<file path="config.mk">
export PLATFORM = ihp-sg13g2
export DESIGN_NAME = instr_dispatch
export DESIGN_NICKNAME = d
export VERILOG_FILES = /design/src/rtl/instr_dispatch_pkg.sv /design/src/rtl/instr_dispatch_timer.sv /design/src/rtl/instr_dispatch.sv
export SDC_FILE = /design/constraint.sdc
export NUM_CORES = 1
export LEC_CHECK = 0
export ABC_AREA = 1
export BUFFER_PORTS_ARGS = -buffer_cell sg13g2_buf_2
export CAP_MARGIN = 20
export CORE_MARGIN = 22
export CORE_UTILIZATION = 44
export CTS_BUF_LIST = sg13g2_buf_2 sg13g2_buf_4 sg13g2_buf_8
export CTS_CLUSTER_SIZE = 8
export DETAILED_ROUTE_END_ITERATION = 8
export GPL_TIMING_DRIVEN = 0
export PLACE_DENSITY_LB_ADDON = 0.2
export SLEW_MARGIN = 15
export SYNTH_ARGS = -nofsm -noshare
export SYNTH_HDL_FRONTEND = slang
export SYNTH_HIERARCHICAL = 1
export SYNTH_SLANG_ARGS = --single-unit
</file>
<file path="constraint.sdc">
create_clock -name clk -period 2.2 [get_ports clk]
set_input_delay 0.22 -clock clk [delete_from_list [all_inputs] [get_ports clk]]
set_output_delay 0.22 -clock clk [all_outputs]
set_load 0.05 [all_outputs]
</file>
<file path="src/rtl/instr_dispatch_pkg.sv">
// Shared definitions for the instruction dispatcher: default geometry,
// fault code encodings, dispatcher state encoding and a small helper.
package instr_dispatch_pkg;

  // Default geometry. The opcode is the top OP_W bits of the instruction word,
  // and the all-ones opcode is reserved for HALT.
  localparam int DEF_IR_W    = 16;
  localparam int DEF_OP_W    = 4;
  localparam int DEF_N_FSM   = 8;
  localparam int DEF_TIMEOUT = 15;
  localparam int DEF_RECOVER = 2;

  // Sticky fault cause reported on fault_code.
  typedef enum logic [1:0] {
    FC_NONE       = 2'b00,
    FC_ILLEGAL    = 2'b01,
    FC_TIMEOUT    = 2'b10,
    FC_WRONG_DONE = 2'b11
  } fault_code_e;

  // Dispatcher state, also exported on state_dbg.
  typedef enum logic [3:0] {
    S_IDLE   = 4'd0,
    S_FETCH  = 4'd1,
    S_LATCH  = 4'd2,
    S_DECODE = 4'd3,
    S_ISSUE  = 4'd4,
    S_WAIT   = 4'd5,
    S_RECOV  = 4'd6,
    S_FAULT  = 4'd7,
    S_HALT   = 4'd8
  } dispatch_state_e;

  // Larger of two integers; used to size the shared timer.
  function automatic int max_int(input int a, input int b);
    return (a > b) ? a : b;
  endfunction

endpackage

</file>
<file path="src/rtl/instr_dispatch_timer.sv">
// Saturating up-counter with synchronous clear and compare-to-limit.
// The dispatcher shares one instance between the Done timeout (WAIT) and
// the recovery gap (RECOV); the two uses never overlap in time.
module instr_dispatch_timer #(
  parameter int W = 4
) (
  input  logic         clk,
  input  logic         reset,
  input  logic         clr,
  input  logic         en,
  input  logic [W-1:0] limit,
  output logic         hit
);

  logic [W-1:0] cnt;

  // Count enabled cycles, stop at the limit, restart from zero on clear.
  always_ff @(posedge clk or negedge reset) begin
    if (!reset) begin
      cnt <= '0;
    end else if (clr) begin
      cnt <= '0;
    end else if (en && !hit) begin
      cnt <= cnt + 1'b1;
    end
  end

  assign hit = (cnt == limit);

endmodule

</file>
<file path="src/rtl/instr_dispatch.sv">
// Instruction dispatcher: fetches an instruction word, decodes the opcode and
// starts exactly one execution FSM, then waits for its Done, leaves a short
// recovery gap and fetches again. PC stepping belongs to the execution FSMs.
//
// start/done handshake: start[op] is a single-cycle pulse; the addressed FSM
// answers with a single-cycle done[op] pulse some cycles later. Exactly one
// Done, from the started FSM, is legal per start; any other Done bit, several
// bits at once, or a Done while nothing is outstanding is a protocol fault.
// A Done arriving in the very cycle the timeout limit is reached still counts.
module instr_dispatch
  import instr_dispatch_pkg::*;
#(
  parameter int IR_W    = DEF_IR_W,
  parameter int OP_W    = DEF_OP_W,
  parameter int N_FSM   = DEF_N_FSM,
  parameter int TIMEOUT = DEF_TIMEOUT,
  parameter int RECOVER = DEF_RECOVER
) (
  input  logic             clk,
  input  logic             reset,
  input  logic             run,
  input  logic             fault_clr,
  output logic             imem_rd,
  input  logic [IR_W-1:0]  imem_data,
  output logic [IR_W-1:0]  ir,
  output logic [N_FSM-1:0] start,
  input  logic [N_FSM-1:0] done,
  output logic             busy,
  output logic             fault,
  output logic [1:0]       fault_code,
  output logic             halted,
  output logic [3:0]       state_dbg
);

  // RECOV lasts RECOVER cycles, so the timer leaves it at count RECOVER-1.
  // A zero gap is not meaningful for the responders; treat it as one cycle.
  localparam int REC_LIM = (RECOVER < 1) ? 0 : RECOVER - 1;
  localparam int TW      = $clog2(max_int(TIMEOUT, REC_LIM) + 1);

  dispatch_state_e  state;
  fault_code_e      new_code;
  logic             enter_fault;
  logic [OP_W-1:0]  op_sel;
  logic             op_halt;
  logic             op_illegal;
  logic [N_FSM-1:0] exp_done;
  logic             done_any;
  logic             done_ok;
  logic             tmr_clr;
  logic             tmr_en;
  logic [TW-1:0]    tmr_limit;
  logic             tmr_hit;

  // Opcode decode from the latched instruction register.
  assign op_sel     = ir[IR_W-1 -: OP_W];
  assign op_halt    = &op_sel;
  assign op_illegal = !op_halt && (int'(op_sel) >= N_FSM);
  assign exp_done   = N_FSM'(1) << op_sel;
  assign done_any   = |done;
  assign done_ok    = done_any && (done == exp_done);

  // The timer runs only in WAIT and RECOV and is cleared whenever either is
  // about to be entered, so each use starts from zero.
  assign tmr_en    = (state == S_WAIT) || (state == S_RECOV);
  assign tmr_clr   = !tmr_en || ((state == S_WAIT) && done_any);
  assign tmr_limit = (state == S_RECOV) ? TW'(REC_LIM) : TW'(TIMEOUT);

  instr_dispatch_timer #(
    .W (TW)
  ) u_timer (
    .clk   (clk),
    .reset (reset),
    .clr   (tmr_clr),
    .en    (tmr_en),
    .limit (tmr_limit),
    .hit   (tmr_hit)
  );

  // Fault detection: decides whether this cycle moves the FSM into FAULT and
  // with which cause. FAULT and HALT ignore everything but fault_clr.
  always_comb begin
    enter_fault = 1'b0;
    new_code    = FC_NONE;
    case (state)
      S_IDLE, S_FETCH, S_LATCH, S_RECOV: begin
        if (done_any) begin
          enter_fault = 1'b1;
          new_code    = FC_WRONG_DONE;
        end
      end
      S_DECODE: begin
        if (done_any) begin
          enter_fault = 1'b1;
          new_code    = FC_WRONG_DONE;
        end else if (op_illegal) begin
          enter_fault = 1'b1;
          new_code    = FC_ILLEGAL;
        end
      end
      S_ISSUE: begin
        if (done_any && !done_ok) begin
          enter_fault = 1'b1;
          new_code    = FC_WRONG_DONE;
        end
      end
      S_WAIT: begin
        if (done_any && !done_ok) begin
          enter_fault = 1'b1;
          new_code    = FC_WRONG_DONE;
        end else if (!done_any && tmr_hit) begin
          enter_fault = 1'b1;
          new_code    = FC_TIMEOUT;
        end
      end
      default: begin
      end
    endcase
  end

  // Dispatcher FSM with registered Moore outputs; each output is set on the
  // transition into the state that owns it, so nothing from done reaches
  // start combinationally.
  always_ff @(posedge clk or negedge reset) begin
    if (!reset) begin
      state      <= S_IDLE;
      ir         <= '0;
      start      <= '0;
      imem_rd    <= 1'b0;
      busy       <= 1'b0;
      fault      <= 1'b0;
      fault_code <= FC_NONE;
      halted     <= 1'b0;
    end else begin
      start   <= '0;
      imem_rd <= 1'b0;
      if (enter_fault) begin
        state      <= S_FAULT;
        fault      <= 1'b1;
        fault_code <= new_code;
        busy       <= 1'b0;
      end else begin
        case (state)
          S_IDLE: begin
            if (run) begin
              state   <= S_FETCH;
              imem_rd <= 1'b1;
              busy    <= 1'b1;
            end
          end
          S_FETCH: begin
            state <= S_LATCH;
          end
          S_LATCH: begin
            ir    <= imem_data;
            state <= S_DECODE;
          end
          S_DECODE: begin
            if (op_halt) begin
              state  <= S_HALT;
              halted <= 1'b1;
              busy   <= 1'b0;
            end else begin
              state <= S_ISSUE;
              start <= exp_done;
            end
          end
          S_ISSUE: begin
            state <= done_ok ? S_RECOV : S_WAIT;
          end
          S_WAIT: begin
            if (done_ok) begin
              state <= S_RECOV;
            end
          end
          S_RECOV: begin
            if (tmr_hit) begin
              if (run) begin
                state   <= S_FETCH;
                imem_rd <= 1'b1;
              end else begin
                state <= S_IDLE;
                busy  <= 1'b0;
              end
            end
          end
          S_FAULT, S_HALT: begin
            if (fault_clr) begin
              state      <= S_IDLE;
              fault      <= 1'b0;
              fault_code <= FC_NONE;
              halted     <= 1'b0;
            end
          end
          default: begin
            state <= S_IDLE;
            busy  <= 1'b0;
          end
        endcase
      end
    end
  end

  assign state_dbg = state;

endmodule

</file>
---- After elaboration in Yosys (flattened, before gate mapping) ----
Cells that the tools add are included.
Widths: inputs -> output; s select.
word-level totals
  bits of input ports ..................... 28
  register bits ........................... 38
  logic and storage cells ................. 107
  output and inout bits ................... 34
operators by class
  equality and inequality tests ........... 19
  multiplexer cells ....................... 47
  add/subtract/negate cells ............... 1
  order comparisons ....................... 1
  bitwise logic cells ..................... 1
  reduce and logical (&&, ||, !) cells .... 28
  shift operators ......................... 1
operator list
  operator             count
  $mux 4               9
  $pmux 4 s8           1
  $mux 8               3
  $mux 1               20
  $mux 2               9
  $ne 3x3->1 const B   6
  $eq 4x3->1 const B   4
  $reduce_and 4->1     3
  $eq 4x2->1 const B   2
  $eq 8x8->1           1
  $pmux 1 s4           2
  $pmux 2 s4           1
  $reduce_bool 2->1    4
  $reduce_or 8->1      1
  $shl 1x4->8 const A  1
  $logic_and 1x1->1    6
  $reduce_or 6->1      1
  $logic_not 1->1      5
  $reduce_and 5->1     1
  $add 4x1->4 const B  1
  $eq 4x1->1 const B   1
  $eq 4x4->1           1
  $eq 4x4->1 const B   1
  $ge 4x4->1 const B   1
  9 further kinds      13

---- Depth between registers and ports, before layout ----
Gate-level depths: netlist (run 1).
  word-level depth ........................ 9
  depth in mapped cells ................... 18
  mapped depth without buffers ............ 17

---- Modules after synthesis ----
Netlist (run 1), hierarchy kept.
modules (own cells, without submodules)
  module                area an instance (um2)  cells an instance  times used  sequential area each (um2)
  instr_dispatch        3333.1                  235                1           1665.6
  instr_dispatch_timer  466.3                   35                 1           196.0

---- Worst setup path after synthesis (run 1) ----
No wires, ideal clock.
  kind .................................... register to register
  start point ............................. register state[2], in the netlist state_dbg[2]
  end point ............................... register state[0], in the netlist state_dbg[0]
  arrival time ............................ 1822 ps
  setup time .............................. 121 ps
  required time ........................... 2079 ps
  cell stages (with the launch flop) ...... 17
  path slack .............................. 256 ps
  cell sequence ........................... dfrbpq_1 inv_1 nor2_1 inv_1 nor3_1 inv_1 xor2_1 nor2_1 nand2_2 inv_1 nand4_1 nand3_1 nor3_1 nor2b_1 nand2_1 nand2_1 nand2_1
on the way
  longest elaborated chain between the ends .. 9
  elaborated cells between the ends (all ways) .. 24
  classes of those cells .................. 13 x eq/ne; 6 x mux; 5 x reduce/logical
ends and longest elaborated chain
  item                               line                        RTL
  start: declaration                 instr_dispatch.sv:40        dispatch_state_e state;
  start signal: assignment           instr_dispatch.sv:168       state <= done_ok ? S_RECOV : S_WAIT;
  $eq 4x3->1 *                       instr_dispatch.sv:66        assign tmr_limit = (state == S_RECOV) ? TW'(REC_LIM) : TW'(TIMEOUT);
  $mux 4 *                           instr_dispatch.sv:66
  named net tmr_limit[1]             instr_dispatch.sv:51        logic [TW-1:0] tmr_limit;
  $eq 4x4->1 *                       instr_dispatch_timer.sv:28  assign hit = (cnt == limit);
  named net tmr_hit                  instr_dispatch.sv:52        logic tmr_hit;
  $logic_and 1x1->1                  instr_dispatch.sv:110       end else if (!done_any && tmr_hit) begin
  $mux 1                             instr_dispatch.sv:110
  $mux 1                             instr_dispatch.sv:107       if (done_any && !done_ok) begin
  $pmux 1 s4                         instr_dispatch.sv:84        case (state)
  $ne 3x3->1 (no source line)        -
  $reduce_and 4->1 (no source line)  -
Mark *: on every way through the listed nets, which the timed path passes. The rest lies on a longest branch.
A chain may end at the register's enable or synchronous reset.

---- Worst setup path after layout (run 1) ----
  start point ............................. register ir[14]
  end point ............................... register ir[10]
on the way
  longest elaborated chain between the ends .. 9
  elaborated cells between the ends (all ways) .. 16
  classes of those cells .................. 1 x order compare; 1 x eq/ne; 1 x shift; 5 x mux; 1 x bitwise; 7 x reduce/logical
ends and longest elaborated chain
  item                                 line                                          RTL
  start: declaration                   instr_dispatch.sv:25                          output logic [IR_W-1:0] ir,
  start signal: assignment             instr_dispatch.sv:154                         ir <= imem_data;
  $shl 1x4->8                          instr_dispatch.sv:58                          assign exp_done = N_FSM'(1) << op_sel;
  $eq 8x8->1                           instr_dispatch.sv:60                          assign done_ok = done_any && (done == exp_done);
  $logic_and 1x1->1                    instr_dispatch.sv:60
  $logic_not 1->1                      instr_dispatch.sv:101, instr_dispatch.sv:107
  $logic_and 1x1->1                    instr_dispatch.sv:101, instr_dispatch.sv:107
  $mux 1 (on tied branches)            instr_dispatch.sv:107, instr_dispatch.sv:101
  $pmux 1 s4 *                         instr_dispatch.sv:84
  $not 1->1 (no source line) *         -
  $reduce_and 2->1 (no source line) *  -
Every way passes the cells marked *; elsewhere a longest branch is shown, timed or not.

==> impl_results.html, run 1 <==
<table>
<tr><th>Metric</th><th>Value</th></tr>
<tr><th colspan="2">Run status</th></tr>
<tr><td>Run status</td><td>complete, no violations</td></tr>
<tr><th colspan="2">Timing</th></tr>
<tr><td>Number of max-fanout violations in the final report</td><td>0</td></tr>
<tr><td>RSZ-0062 raised after global routing</td><td>no</td></tr>
<tr><td>Min cycle time layout</td><td>1.99 ns</td></tr>
<tr><td>Sum of negative setup slack</td><td>0 ns</td></tr>
<tr><td>Max-Slew Margin vs Limit</td><td>84.4%</td></tr>
<tr><td>Final critical-path share of the clock period</td><td>90.5%</td></tr>
<tr><td>Final-report max-slew violation count</td><td>0</td></tr>
<tr><td>Final count of negative-setup-slack endpoints</td><td>0</td></tr>
<tr><td>Hold_ws</td><td>0.166 ns</td></tr>
<tr><td>F_max</td><td>0.502 GHz</td></tr>
<tr><td>Clock tree skew after final layout</td><td>0.00318 ns</td></tr>
<tr><td>Final-report hold violation count</td><td>0</td></tr>
<tr><td>Measured slew at the worst slew-check pin</td><td>0.392 ns</td></tr>
<tr><th colspan="2">Worst setup path</th></tr>
<tr><td>Highest-delay cell along the critical path</td><td>sg13g2_dfrbpq_1</td></tr>
<tr><td>Critical path endpoint category</td><td>flip-flop</td></tr>
<tr><td>Crit path DAT</td><td>between 2 and 2.5 ns</td></tr>
<tr><td>Cells traversed along the worst timing path</td><td>inv_2 -&gt; nor2_2 -&gt; nand2_2 -&gt; nand2_1 -&gt; nand2_2 -&gt; nor2_2 -&gt; nor2b_2 -&gt; nand2_2 -&gt; nand2_2 -&gt; nand3_1 -&gt; nand2_2 -&gt; nand3_1 -&gt; inv_4 -&gt; nand4_1 -&gt; buf_4 -&gt; buf_8 -&gt; buf_2 -&gt; o21ai_1</td></tr>
<tr><td>Critical path's most frequent cell</td><td>sg13g2_nand2_2</td></tr>
<tr><td>Highest cell delay on the worst timing path</td><td>0.25 ns</td></tr>
<tr><td>Critical path start-end classification</td><td>reg2reg</td></tr>
<tr><td>Worst path top cell family by delay</td><td>simple AND/OR/NAND/NOR gates</td></tr>
<tr><td>Highest net fanout along the worst path</td><td>8</td></tr>
<tr><td>Startpoint type of the worst setup path</td><td>flip-flop</td></tr>
<tr><td>Number of buffer and inverter instances along the worst setup path</td><td>5</td></tr>
<tr><td>Worst Path Required</td><td>~2.3 ns</td></tr>
<tr><th colspan="2">Job</th></tr>
<tr><td>Count of max-cap constraint violations</td><td>0</td></tr>
<tr><th colspan="2">Power</th></tr>
<tr><td>Peak supply drop</td><td>roughly 7.7 mV</td></tr>
<tr><td>Total power of the final layout</td><td>0.00281 W</td></tr>
<tr><td>Pwr/cell area</td><td>608 mW/mm²</td></tr>
<tr><td>Leakage power</td><td>255 nW</td></tr>
<tr><th colspan="2">Floorplan</th></tr>
<tr><td>Horizontal die dimension</td><td>137 µm</td></tr>
<tr><td>Number of core rows</td><td>24</td></tr>
<tr><td>Core region area</td><td>0.00840 mm²</td></tr>
<tr><td>Vertical die dimension</td><td>about 140 µm</td></tr>
<tr><td>Well-tap cell count</td><td>0</td></tr>
<tr><td>I/O pins</td><td>62</td></tr>
<tr><td>Starting utilization of the core area</td><td>a little under half</td></tr>
<tr><td>Floorplan die area</td><td>0.0187 mm²</td></tr>
<tr><th colspan="2">Logic synthesis</th></tr>
<tr><td>Area share of the largest cell type after synthesis</td><td>around half</td></tr>
<tr><td>Post-synthesis instance total</td><td>between 200 and 300</td></tr>
<tr><td>Fraction of the yosys area taken by sequential cells</td><td>49.0%</td></tr>
<tr><td>Average instance area after synthesis</td><td>roughly 14 µm²</td></tr>
<tr><td>Post-Synthesis Net Count</td><td>298</td></tr>
<tr><td>Largest cells by area after synthesis</td><td>sg13g2_dfrbpq_1 (49%), sg13g2_nand2_1 (10%), sg13g2_nor2_1 (6.7%), sg13g2_inv_1 (6.3%), sg13g2_nand2_2 (4.9%)</td></tr>
<tr><td>Synth Flop Type</td><td>sg13g2_dfrbpq_1</td></tr>
<tr><td>Yosys top cell by area</td><td>sg13g2_dfrbpq_1</td></tr>
<tr><td>Number of storage elements in the synthesis netlist</td><td>38</td></tr>
<tr><td>Synthesis warning total</td><td>4</td></tr>
<tr><td>Number of unique standard cell types used by synthesis</td><td>25</td></tr>
<tr><td>Post-synthesis instance area</td><td>between 0.003 and 0.004 mm²</td></tr>
<tr><th colspan="2">Worst hold path</th></tr>
<tr><td>Hold Crit Class</td><td>in2reg</td></tr>
<tr><th colspan="2">Final layout</th></tr>
<tr><td>Post-route standard cell area excluding fillers</td><td>roughly 0.0046 mm²</td></tr>
<tr><td>Most frequent cells in the layout</td><td>sg13g2_buf_2 (64), sg13g2_nand2_1 (52), sg13g2_inv_1 (45)</td></tr>
<tr><td>Most common cell after layout, fill and taps aside</td><td>sg13g2_buf_2</td></tr>
<tr><td>Post-layout utilization of the core</td><td>54.9%</td></tr>
<tr><td>Total Nets Final</td><td>384</td></tr>
<tr><td>Fraction of final layout cells with drive strength greater than 1</td><td>29.5%</td></tr>
<tr><td>Signed area change from the synthesized netlist to the final layout</td><td>21.5%</td></tr>
<tr><td>N_diodes</td><td>0</td></tr>
<tr><th colspan="2">Global route</th></tr>
<tr><td>Vias in the first global route</td><td>about 1900</td></tr>
<tr><td>Global-route usage over all layers</td><td>5.47%</td></tr>
<tr><td>Initial antenna violation count</td><td>0</td></tr>
<tr><td>Pin count of the biggest net entering global routing</td><td>9</td></tr>
<tr><td>Global route total overflow</td><td>0</td></tr>
<tr><td>Wire length of the first global-routing pass</td><td>about 11000 µm</td></tr>
<tr><th colspan="2">Clock network</th></tr>
<tr><td>Clock root buffer</td><td>sg13g2_buf_4</td></tr>
<tr><td>Num CTS Buffers</td><td>9</td></tr>
<tr><td>Number of buffers added to fix hold violations after cts</td><td>0</td></tr>
<tr><td>Clock latency on the worst-skew pair</td><td>roughly 0.22 ns</td></tr>
<tr><td>Number of buffers on the longest clock path</td><td>2</td></tr>
<tr><td>CTS H-tree depth</td><td>3</td></tr>
<tr><td>Clock transition at path regs</td><td>0.04 ns</td></tr>
<tr><td>CTS sink count</td><td>38</td></tr>
<tr><td>Clock tree from TritonCTS</td><td>done</td></tr>
<tr><th colspan="2">Place</th></tr>
<tr><td>Detailed placer's ending HPWL</td><td>6130 µm</td></tr>
<tr><td>Placement-stage cell area</td><td>0.00443 mm²</td></tr>
<tr><td>Port buffer count</td><td>61</td></tr>
<tr><td>Placer's final routability congestion estimate</td><td>~0.53</td></tr>
<tr><th colspan="2">Routing</th></tr>
<tr><td>Detailed Routing Iterations Pass 1</td><td>4</td></tr>
<tr><td>Total detailed-routing wirelength</td><td>7510 µm</td></tr>
<tr><td>Number of design rule violations left after detail routing</td><td>0</td></tr>
<tr><td>Count of routing violations after the opening detailed-route iteration</td><td>61</td></tr>
<tr><td>Routed Antenna Nets</td><td>0</td></tr>
<tr><td>Total number of vias</td><td>1833</td></tr>
<tr><td>Vias per cell</td><td>5.15</td></tr>
<tr><td>Detailed-route wire length per cell</td><td>21.1 µm</td></tr>
</table>
-- cells by family after synthesis --
logic type / count (synthesis) / synth area share, %
compound gates: 28 / 6.97
xor+xnor: 6 / 2.29
buf+inv: 50 / 9.03
simple gates: 147 / 32.5
flops: 38 / 49.0
other cells: 1 / 0.191
-- sequential cells by signal, summed over array words and instances, names as in the netlist --
| signal | count |
|---|---|
| ir | 16 |
| start | 8 |
| state_dbg | 4 |
| u_timer/cnt | 4 |
| fault_code | 2 |
| busy | 1 |
| fault | 1 |
| halted | 1 |
| imem_rd | 1 |
-- layout make-up --
class | count | area, µm²
fillers | 505 | 3790
flip-flops and latches | 38 | 1860
multi-input cells | 181 | 1600
repair buffers | 75 | 660
inverters | 46 | 259
clock buffers | 9 | 131
plain buffers | 4 | 85.3
clock inverters | 2 | 10.9
tie cells | 1 | 7.26
-- through the flow --
stage / setup WS (ns) / std cells
global placement: 0.132 / 331
detailed placement: -0.108 / 341
CTS: 0.0359 / 353
finish: 0.208 / 356
global route: 0.0180 / 356
floorplan: 0.256 / 270
-- what timing repair did --
item | 4_1_cts | 5_1_grt
setup endpoints to repair | 12 | 25
pin swaps | 1 | 1
setup buffers | 1 | 3
resized for setup | 1 | 6
-- per-layer routing --
layer | track usage [%] | routed length [µm]
Metal5 | 0 | 0
Metal4 | 0 | 56
Metal3 | 8.78 | 3380
Metal2 | 13.7 | 4070
-- path summary, 6_finish.rpt --
kind,end,startpoint,slack (ns),cells past startpoint
min,ir[13],imem_data[13],0.17,3
max,ir[10],ir[14],0.21,18
min reg2reg,halted,halted,0.29,2
min in group asynchronous,state_dbg[3],reset,0.37,2
max in group asynchronous,start[4],reset,1.27,4
max reg2reg,ir[10],ir[14],0.21,18
-- power by group --
group	switching (W)	internal, W	total (W)
Clock	0.000156	0.000153	0.000309
Combinational	0.000802	0.000378	0.00118
Sequential	0.0000997	0.00122	0.00132
Total	0.00106	0.00175	0.00281
-- worst reg2reg max path: cells and delay by family (launching register included) --
kind / cells / stage delay (ns)
buffers and inverters: 5 / 0.45
flip-flops: 1 / 0.25
AND/OR/NAND/NOR: 12 / 1.05
AO/OA/AOI/OAI: 1 / 0.10
-- Yosys cell counts, types with 3 or more instances --
cell type / number
sg13g2_nor2_1: 35
sg13g2_nand2_2: 17
sg13g2_nand2_1: 53
sg13g2_dfrbpq_1: 38
sg13g2_inv_1: 44
sg13g2_a21o_1: 3
sg13g2_nor3_1: 6
sg13g2_a21oi_1: 6
sg13g2_o21ai_1: 19
sg13g2_nand3_1: 20
sg13g2_xor2_1: 5
sg13g2_buf_8: 3
sg13g2_nand4_1: 5
sg13g2_nor2_2: 4
(Power assumes the default switching activity.)
==> inputs of run 2 (changes only) <==
Settings changed: RECOVER_POWER set to 100.
==> run 2 against run 1 <==
Final cell count unchanged. Largest cell class unchanged. Routed wire length down 0.13%. Core utilization shrank 0.97 points. Sequential power hardly changed. Critical endpoint unchanged.
==> impl_results.html, run 2 (same netlist as run 1, synthesis figures left out) <==
<table>
<tr><th>Metric</th><th>Value</th></tr>
<tr><th colspan="2">Run status</th></tr>
<tr><td>Run status</td><td>complete, no violations</td></tr>
<tr><th colspan="2">Timing</th></tr>
<tr><td>Final count of negative-setup-slack endpoints</td><td>0 (unchanged)</td></tr>
<tr><td>RSZ-0062 raised after global routing</td><td>no</td></tr>
<tr><td>Max-Slew Margin vs Limit</td><td>84.2% (-0.11 points)</td></tr>
<tr><td>F_max</td><td>0.504 GHz (+0.36%)</td></tr>
<tr><td>Clock tree skew after final layout</td><td>0.00272 ns (-0.000460 ns)</td></tr>
<tr><td>Number of max-fanout violations in the final report</td><td>0 (unchanged)</td></tr>
<tr><td>Final-report hold violation count</td><td>0 (unchanged)</td></tr>
<tr><td>Measured slew at the worst slew-check pin</td><td>0.395 ns (+0.00275 ns)</td></tr>
<tr><td>Final critical-path share of the clock period</td><td>90.2% (-0.33 points)</td></tr>
<tr><td>Min cycle time layout</td><td>1.98 ns (-0.00724 ns)</td></tr>
<tr><td>Final-report max-slew violation count</td><td>0 (unchanged)</td></tr>
<tr><th colspan="2">Routing</th></tr>
<tr><td>Total number of vias</td><td>1852 (+1.0%)</td></tr>
<tr><td>Detailed Routing Iterations Pass 1</td><td>4 (unchanged)</td></tr>
<tr><td>Sum of routed wire segments on Metal2</td><td>4010 µm (-1.6%)</td></tr>
<tr><td>Total detailed-routing wirelength</td><td>7500 µm (-0.13%)</td></tr>
<tr><td>Number of design rule violations left after detail routing</td><td>0 (unchanged)</td></tr>
<tr><td>Routed Antenna Nets</td><td>0 (unchanged)</td></tr>
<tr><td>Metal3 layer wire length in the routed design</td><td>3440 µm (+1.7%)</td></tr>
<tr><td>Vias per cell</td><td>5.20 (+1.0%)</td></tr>
<tr><td>Count of routing violations after the opening detailed-route iteration</td><td>69 (+13%)</td></tr>
<tr><td>Detailed-routed wire length on Metal4</td><td>53 µm (-5.4%)</td></tr>
<tr><td>Detailed-route wire length per cell</td><td>21.1 µm (-0.13%)</td></tr>
<tr><th colspan="2">Power</th></tr>
<tr><td>Clock network fraction of total power</td><td>11.2% (+0.2 points)</td></tr>
<tr><td>Leakage power</td><td>256 nW (+0.15%)</td></tr>
<tr><td>Pwr/cell area</td><td>606 mW/mm² (-0.33%)</td></tr>
<tr><td>Total internal power</td><td>0.00170 W (-2.7%)</td></tr>
<tr><td>Relative contribution of sequential cells to total power</td><td>47.8% (+0.8 points)</td></tr>
<tr><td>Switching share of total power</td><td>38.0% (+0.39 points)</td></tr>
<tr><td>Switching pwr</td><td>0.00105 W (-1.1%)</td></tr>
<tr><td>Relative contribution of combinational cells to total power</td><td>41.0% (-1.0 points)</td></tr>
<tr><td>Peak supply drop</td><td>8.83 mV (+15%)</td></tr>
<tr><th colspan="2">Floorplan</th></tr>
<tr><td>Number of core rows</td><td>24 (unchanged)</td></tr>
<tr><td>Core region area</td><td>0.00840 mm² (unchanged)</td></tr>
<tr><td>Starting utilization of the core area</td><td>45.2% (unchanged)</td></tr>
<tr><td>Horizontal die dimension</td><td>137 µm (unchanged)</td></tr>
<tr><td>Vertical die dimension</td><td>137 µm (unchanged)</td></tr>
<tr><td>I/O pins</td><td>62 (unchanged)</td></tr>
<tr><td>Well-tap cell count</td><td>0 (unchanged)</td></tr>
<tr><td>Floorplan die area</td><td>0.0187 mm² (unchanged)</td></tr>
<tr><th colspan="2">Final layout</th></tr>
<tr><td>Post-route standard cell area excluding fillers</td><td>0.00454 mm² (-1.8%)</td></tr>
<tr><td>N_diodes</td><td>0 (unchanged)</td></tr>
<tr><td>Flip-flop and latch area</td><td>0.00186 mm² (unchanged)</td></tr>
<tr><td>Signed area change from the synthesized netlist to the final layout</td><td>19.4%</td></tr>
<tr><td>Fraction of final layout cells with drive strength greater than 1</td><td>18.3% (-11 points)</td></tr>
<tr><td>Total Nets Final</td><td>384 (unchanged)</td></tr>
<tr><td>Max FFs per register</td><td>16 (unchanged)</td></tr>
<tr><td>Biggest registers after layout</td><td>ir (16), start (8)</td></tr>
<tr><td>Non-Filler Instances</td><td>356 (unchanged)</td></tr>
<tr><td>Most common cell after layout, fill and taps aside</td><td>sg13g2_nand2_1</td></tr>
<tr><td>Fill cell instance count of the final layout</td><td>519 (+2.8%)</td></tr>
<tr><td>Most frequent cells in the layout</td><td>sg13g2_nand2_1 (57), sg13g2_inv_1 (46), sg13g2_buf_1 (45)</td></tr>
<tr><td>Area of the multi-input gates</td><td>0.00158 mm² (-1.1%)</td></tr>
<tr><td>Biggest register</td><td>ir</td></tr>
<tr><th colspan="2">Worst setup path</th></tr>
<tr><td>Cells traversed along the worst timing path</td><td>inv_2 -&gt; nor2_2 -&gt; nand2_2 -&gt; nand2_1 -&gt; nand2_2 -&gt; nor2_2 -&gt; nor2b_2 -&gt; nand2_2 -&gt; nand2_2 -&gt; nand3_1 -&gt; nand2_2 -&gt; nand3_1 -&gt; inv_4 -&gt; nand4_1 -&gt; buf_4 -&gt; buf_8 -&gt; buf_2 -&gt; o21ai_1</td></tr>
<tr><td>Critical path's most frequent cell</td><td>sg13g2_nand2_2</td></tr>
<tr><td>Crit path DAT</td><td>2.07 ns (about the same)</td></tr>
<tr><td>First element of the critical path</td><td>ir[14]</td></tr>
<tr><td>Worst Path Required</td><td>2.29 ns (about the same)</td></tr>
<tr><td>Critical path start-end classification</td><td>reg2reg</td></tr>
<tr><td>Highest cell delay on the worst timing path</td><td>0.25 ns (about the same)</td></tr>
<tr><td>Worst reg2reg endpoint</td><td>ir[10]</td></tr>
<tr><td>R2r startpoint</td><td>ir[14]</td></tr>
<tr><td>Critical path endpoint category</td><td>flip-flop</td></tr>
<tr><td>Reg2Reg Depth</td><td>18 (unchanged)</td></tr>
<tr><td>Highest-delay cell along the critical path</td><td>sg13g2_dfrbpq_1</td></tr>
<tr><td>Worst setup endpoint</td><td>ir[10]</td></tr>
<tr><td>Startpoint type of the worst setup path</td><td>flip-flop</td></tr>
<tr><td>Highest net fanout along the worst path</td><td>8 (unchanged)</td></tr>
<tr><td>R2r setup slk</td><td>0.22 ns (about the same)</td></tr>
<tr><th colspan="2">Clock network</th></tr>
<tr><td>Number of buffers on the longest clock path</td><td>2 (unchanged)</td></tr>
<tr><td>Clock transition at path regs</td><td>0.04 ns (about the same)</td></tr>
<tr><td>Clock tree from TritonCTS</td><td>done</td></tr>
<tr><td>Clock latency on the worst-skew pair</td><td>0.22 ns (about the same)</td></tr>
<tr><td>Num CTS Buffers</td><td>9 (unchanged)</td></tr>
<tr><td>CTS H-tree depth</td><td>3 (unchanged)</td></tr>
<tr><td>Clock root buffer</td><td>sg13g2_buf_4</td></tr>
<tr><td>CTS sink count</td><td>38 (unchanged)</td></tr>
<tr><td>Number of buffers added to fix hold violations after cts</td><td>0 (unchanged)</td></tr>
<tr><th colspan="2">Global route</th></tr>
<tr><td>Wire length of the first global-routing pass</td><td>11500 µm (unchanged)</td></tr>
<tr><td>Vias in the first global route</td><td>1878 (unchanged)</td></tr>
<tr><td>Global route total overflow</td><td>0 (unchanged)</td></tr>
<tr><td>Global-route usage over all layers</td><td>5.47% (unchanged)</td></tr>
<tr><td>Pin count of the biggest net entering global routing</td><td>9 (unchanged)</td></tr>
<tr><td>Initial antenna violation count</td><td>0 (unchanged)</td></tr>
<tr><th colspan="2">Place</th></tr>
<tr><td>Placement-stage cell area</td><td>0.00443 mm² (unchanged)</td></tr>
<tr><td>Port buffer count</td><td>61 (unchanged)</td></tr>
<tr><td>Detailed placer's ending HPWL</td><td>6130 µm (unchanged)</td></tr>
<tr><td>Placer's final routability congestion estimate</td><td>0.535 (unchanged)</td></tr>
<tr><td>Inst Count DP</td><td>341 (unchanged)</td></tr>
<tr><th colspan="2">Job</th></tr>
<tr><td>Count of max-cap constraint violations</td><td>0 (unchanged)</td></tr>
<tr><th colspan="2">Worst hold path</th></tr>
<tr><td>Hold Crit Class</td><td>in2reg</td></tr>
</table>
run 2: area by class of cell:
type,count,share of cell area [%]
Inverter,46,5.68
Tie cell,1,0.160
Sequential cell,38,41.0
Timing Repair Buffer,75,13.2
Buffer,4,1.88
Clock buffer,9,2.88
Clock inverter,2,0.240
Multi-Input combinational cell,181,34.9
run 2: critical path, delay by kind of cell (launching register included):
family / cells / cell delay (ns)
compound gates: 1 / 0.10
buf+inv: 5 / 0.44
flops: 1 / 0.25
simple gates: 12 / 1.04
run 2: worst min-delay path by stage:
stage                         from  slack [ns]  cells past startpoint        endpoint
detailed placement          halted        0.28                      2          halted
floorplan           u_timer/cnt[1]        0.29                      2  u_timer/cnt[1]
CTS                  imem_data[13]        0.16                      3          ir[13]
global route          imem_data[9]        0.15                      3           ir[9]
finish               imem_data[15]        0.17                      3          ir[15]
global placement            halted        0.27                      2          halted
run 2: per-layer routing:
metal / GRT usage [%] / vias up / share of wire, %
Metal5: 0 / - / 0
Metal4: 0 / 0 / 0.71
Metal3: 8.78 / 17 / 46
Metal2: 13.7 / 794 / 53
Metal1: - / 1041 / -
run 2: timing repair:
item                                    in CTS  in global routing
pin swaps                                    1                  1
setup buffers                                1                  3
resized for setup                            1                  6
endpoints found under the setup margin      12                 25
run 2: power groups by stage:
stage	clock network [W]	registers [W]	logic, W
6_report	0.000308	0.00131	0.00113
3_5_place_dp	0	0.00133	0.00117
4_1_cts	0.000316	0.00132	0.00117
2_1_floorplan	0	0.00163	0.000542
5_1_grt	0.000340	0.00133	0.00123
3_3_place_gp	0	0.00134	0.00113
run 2: through the flow:
step	TNS, ns	setup WS [ns]	hold slack, ns	power (W)	utilization (%)
global placement	0	0.132	0.272	0.00247	51.8
floorplan	0	0.256	0.289	0.00217	-
finish	0	0.215	0.166	0.00275	54.0
global route	0	0.0155	0.150	0.00290	54.0
detailed placement	-0.886	-0.108	0.276	0.00250	52.7
CTS	0	0.0359	0.156	0.00281	54.4
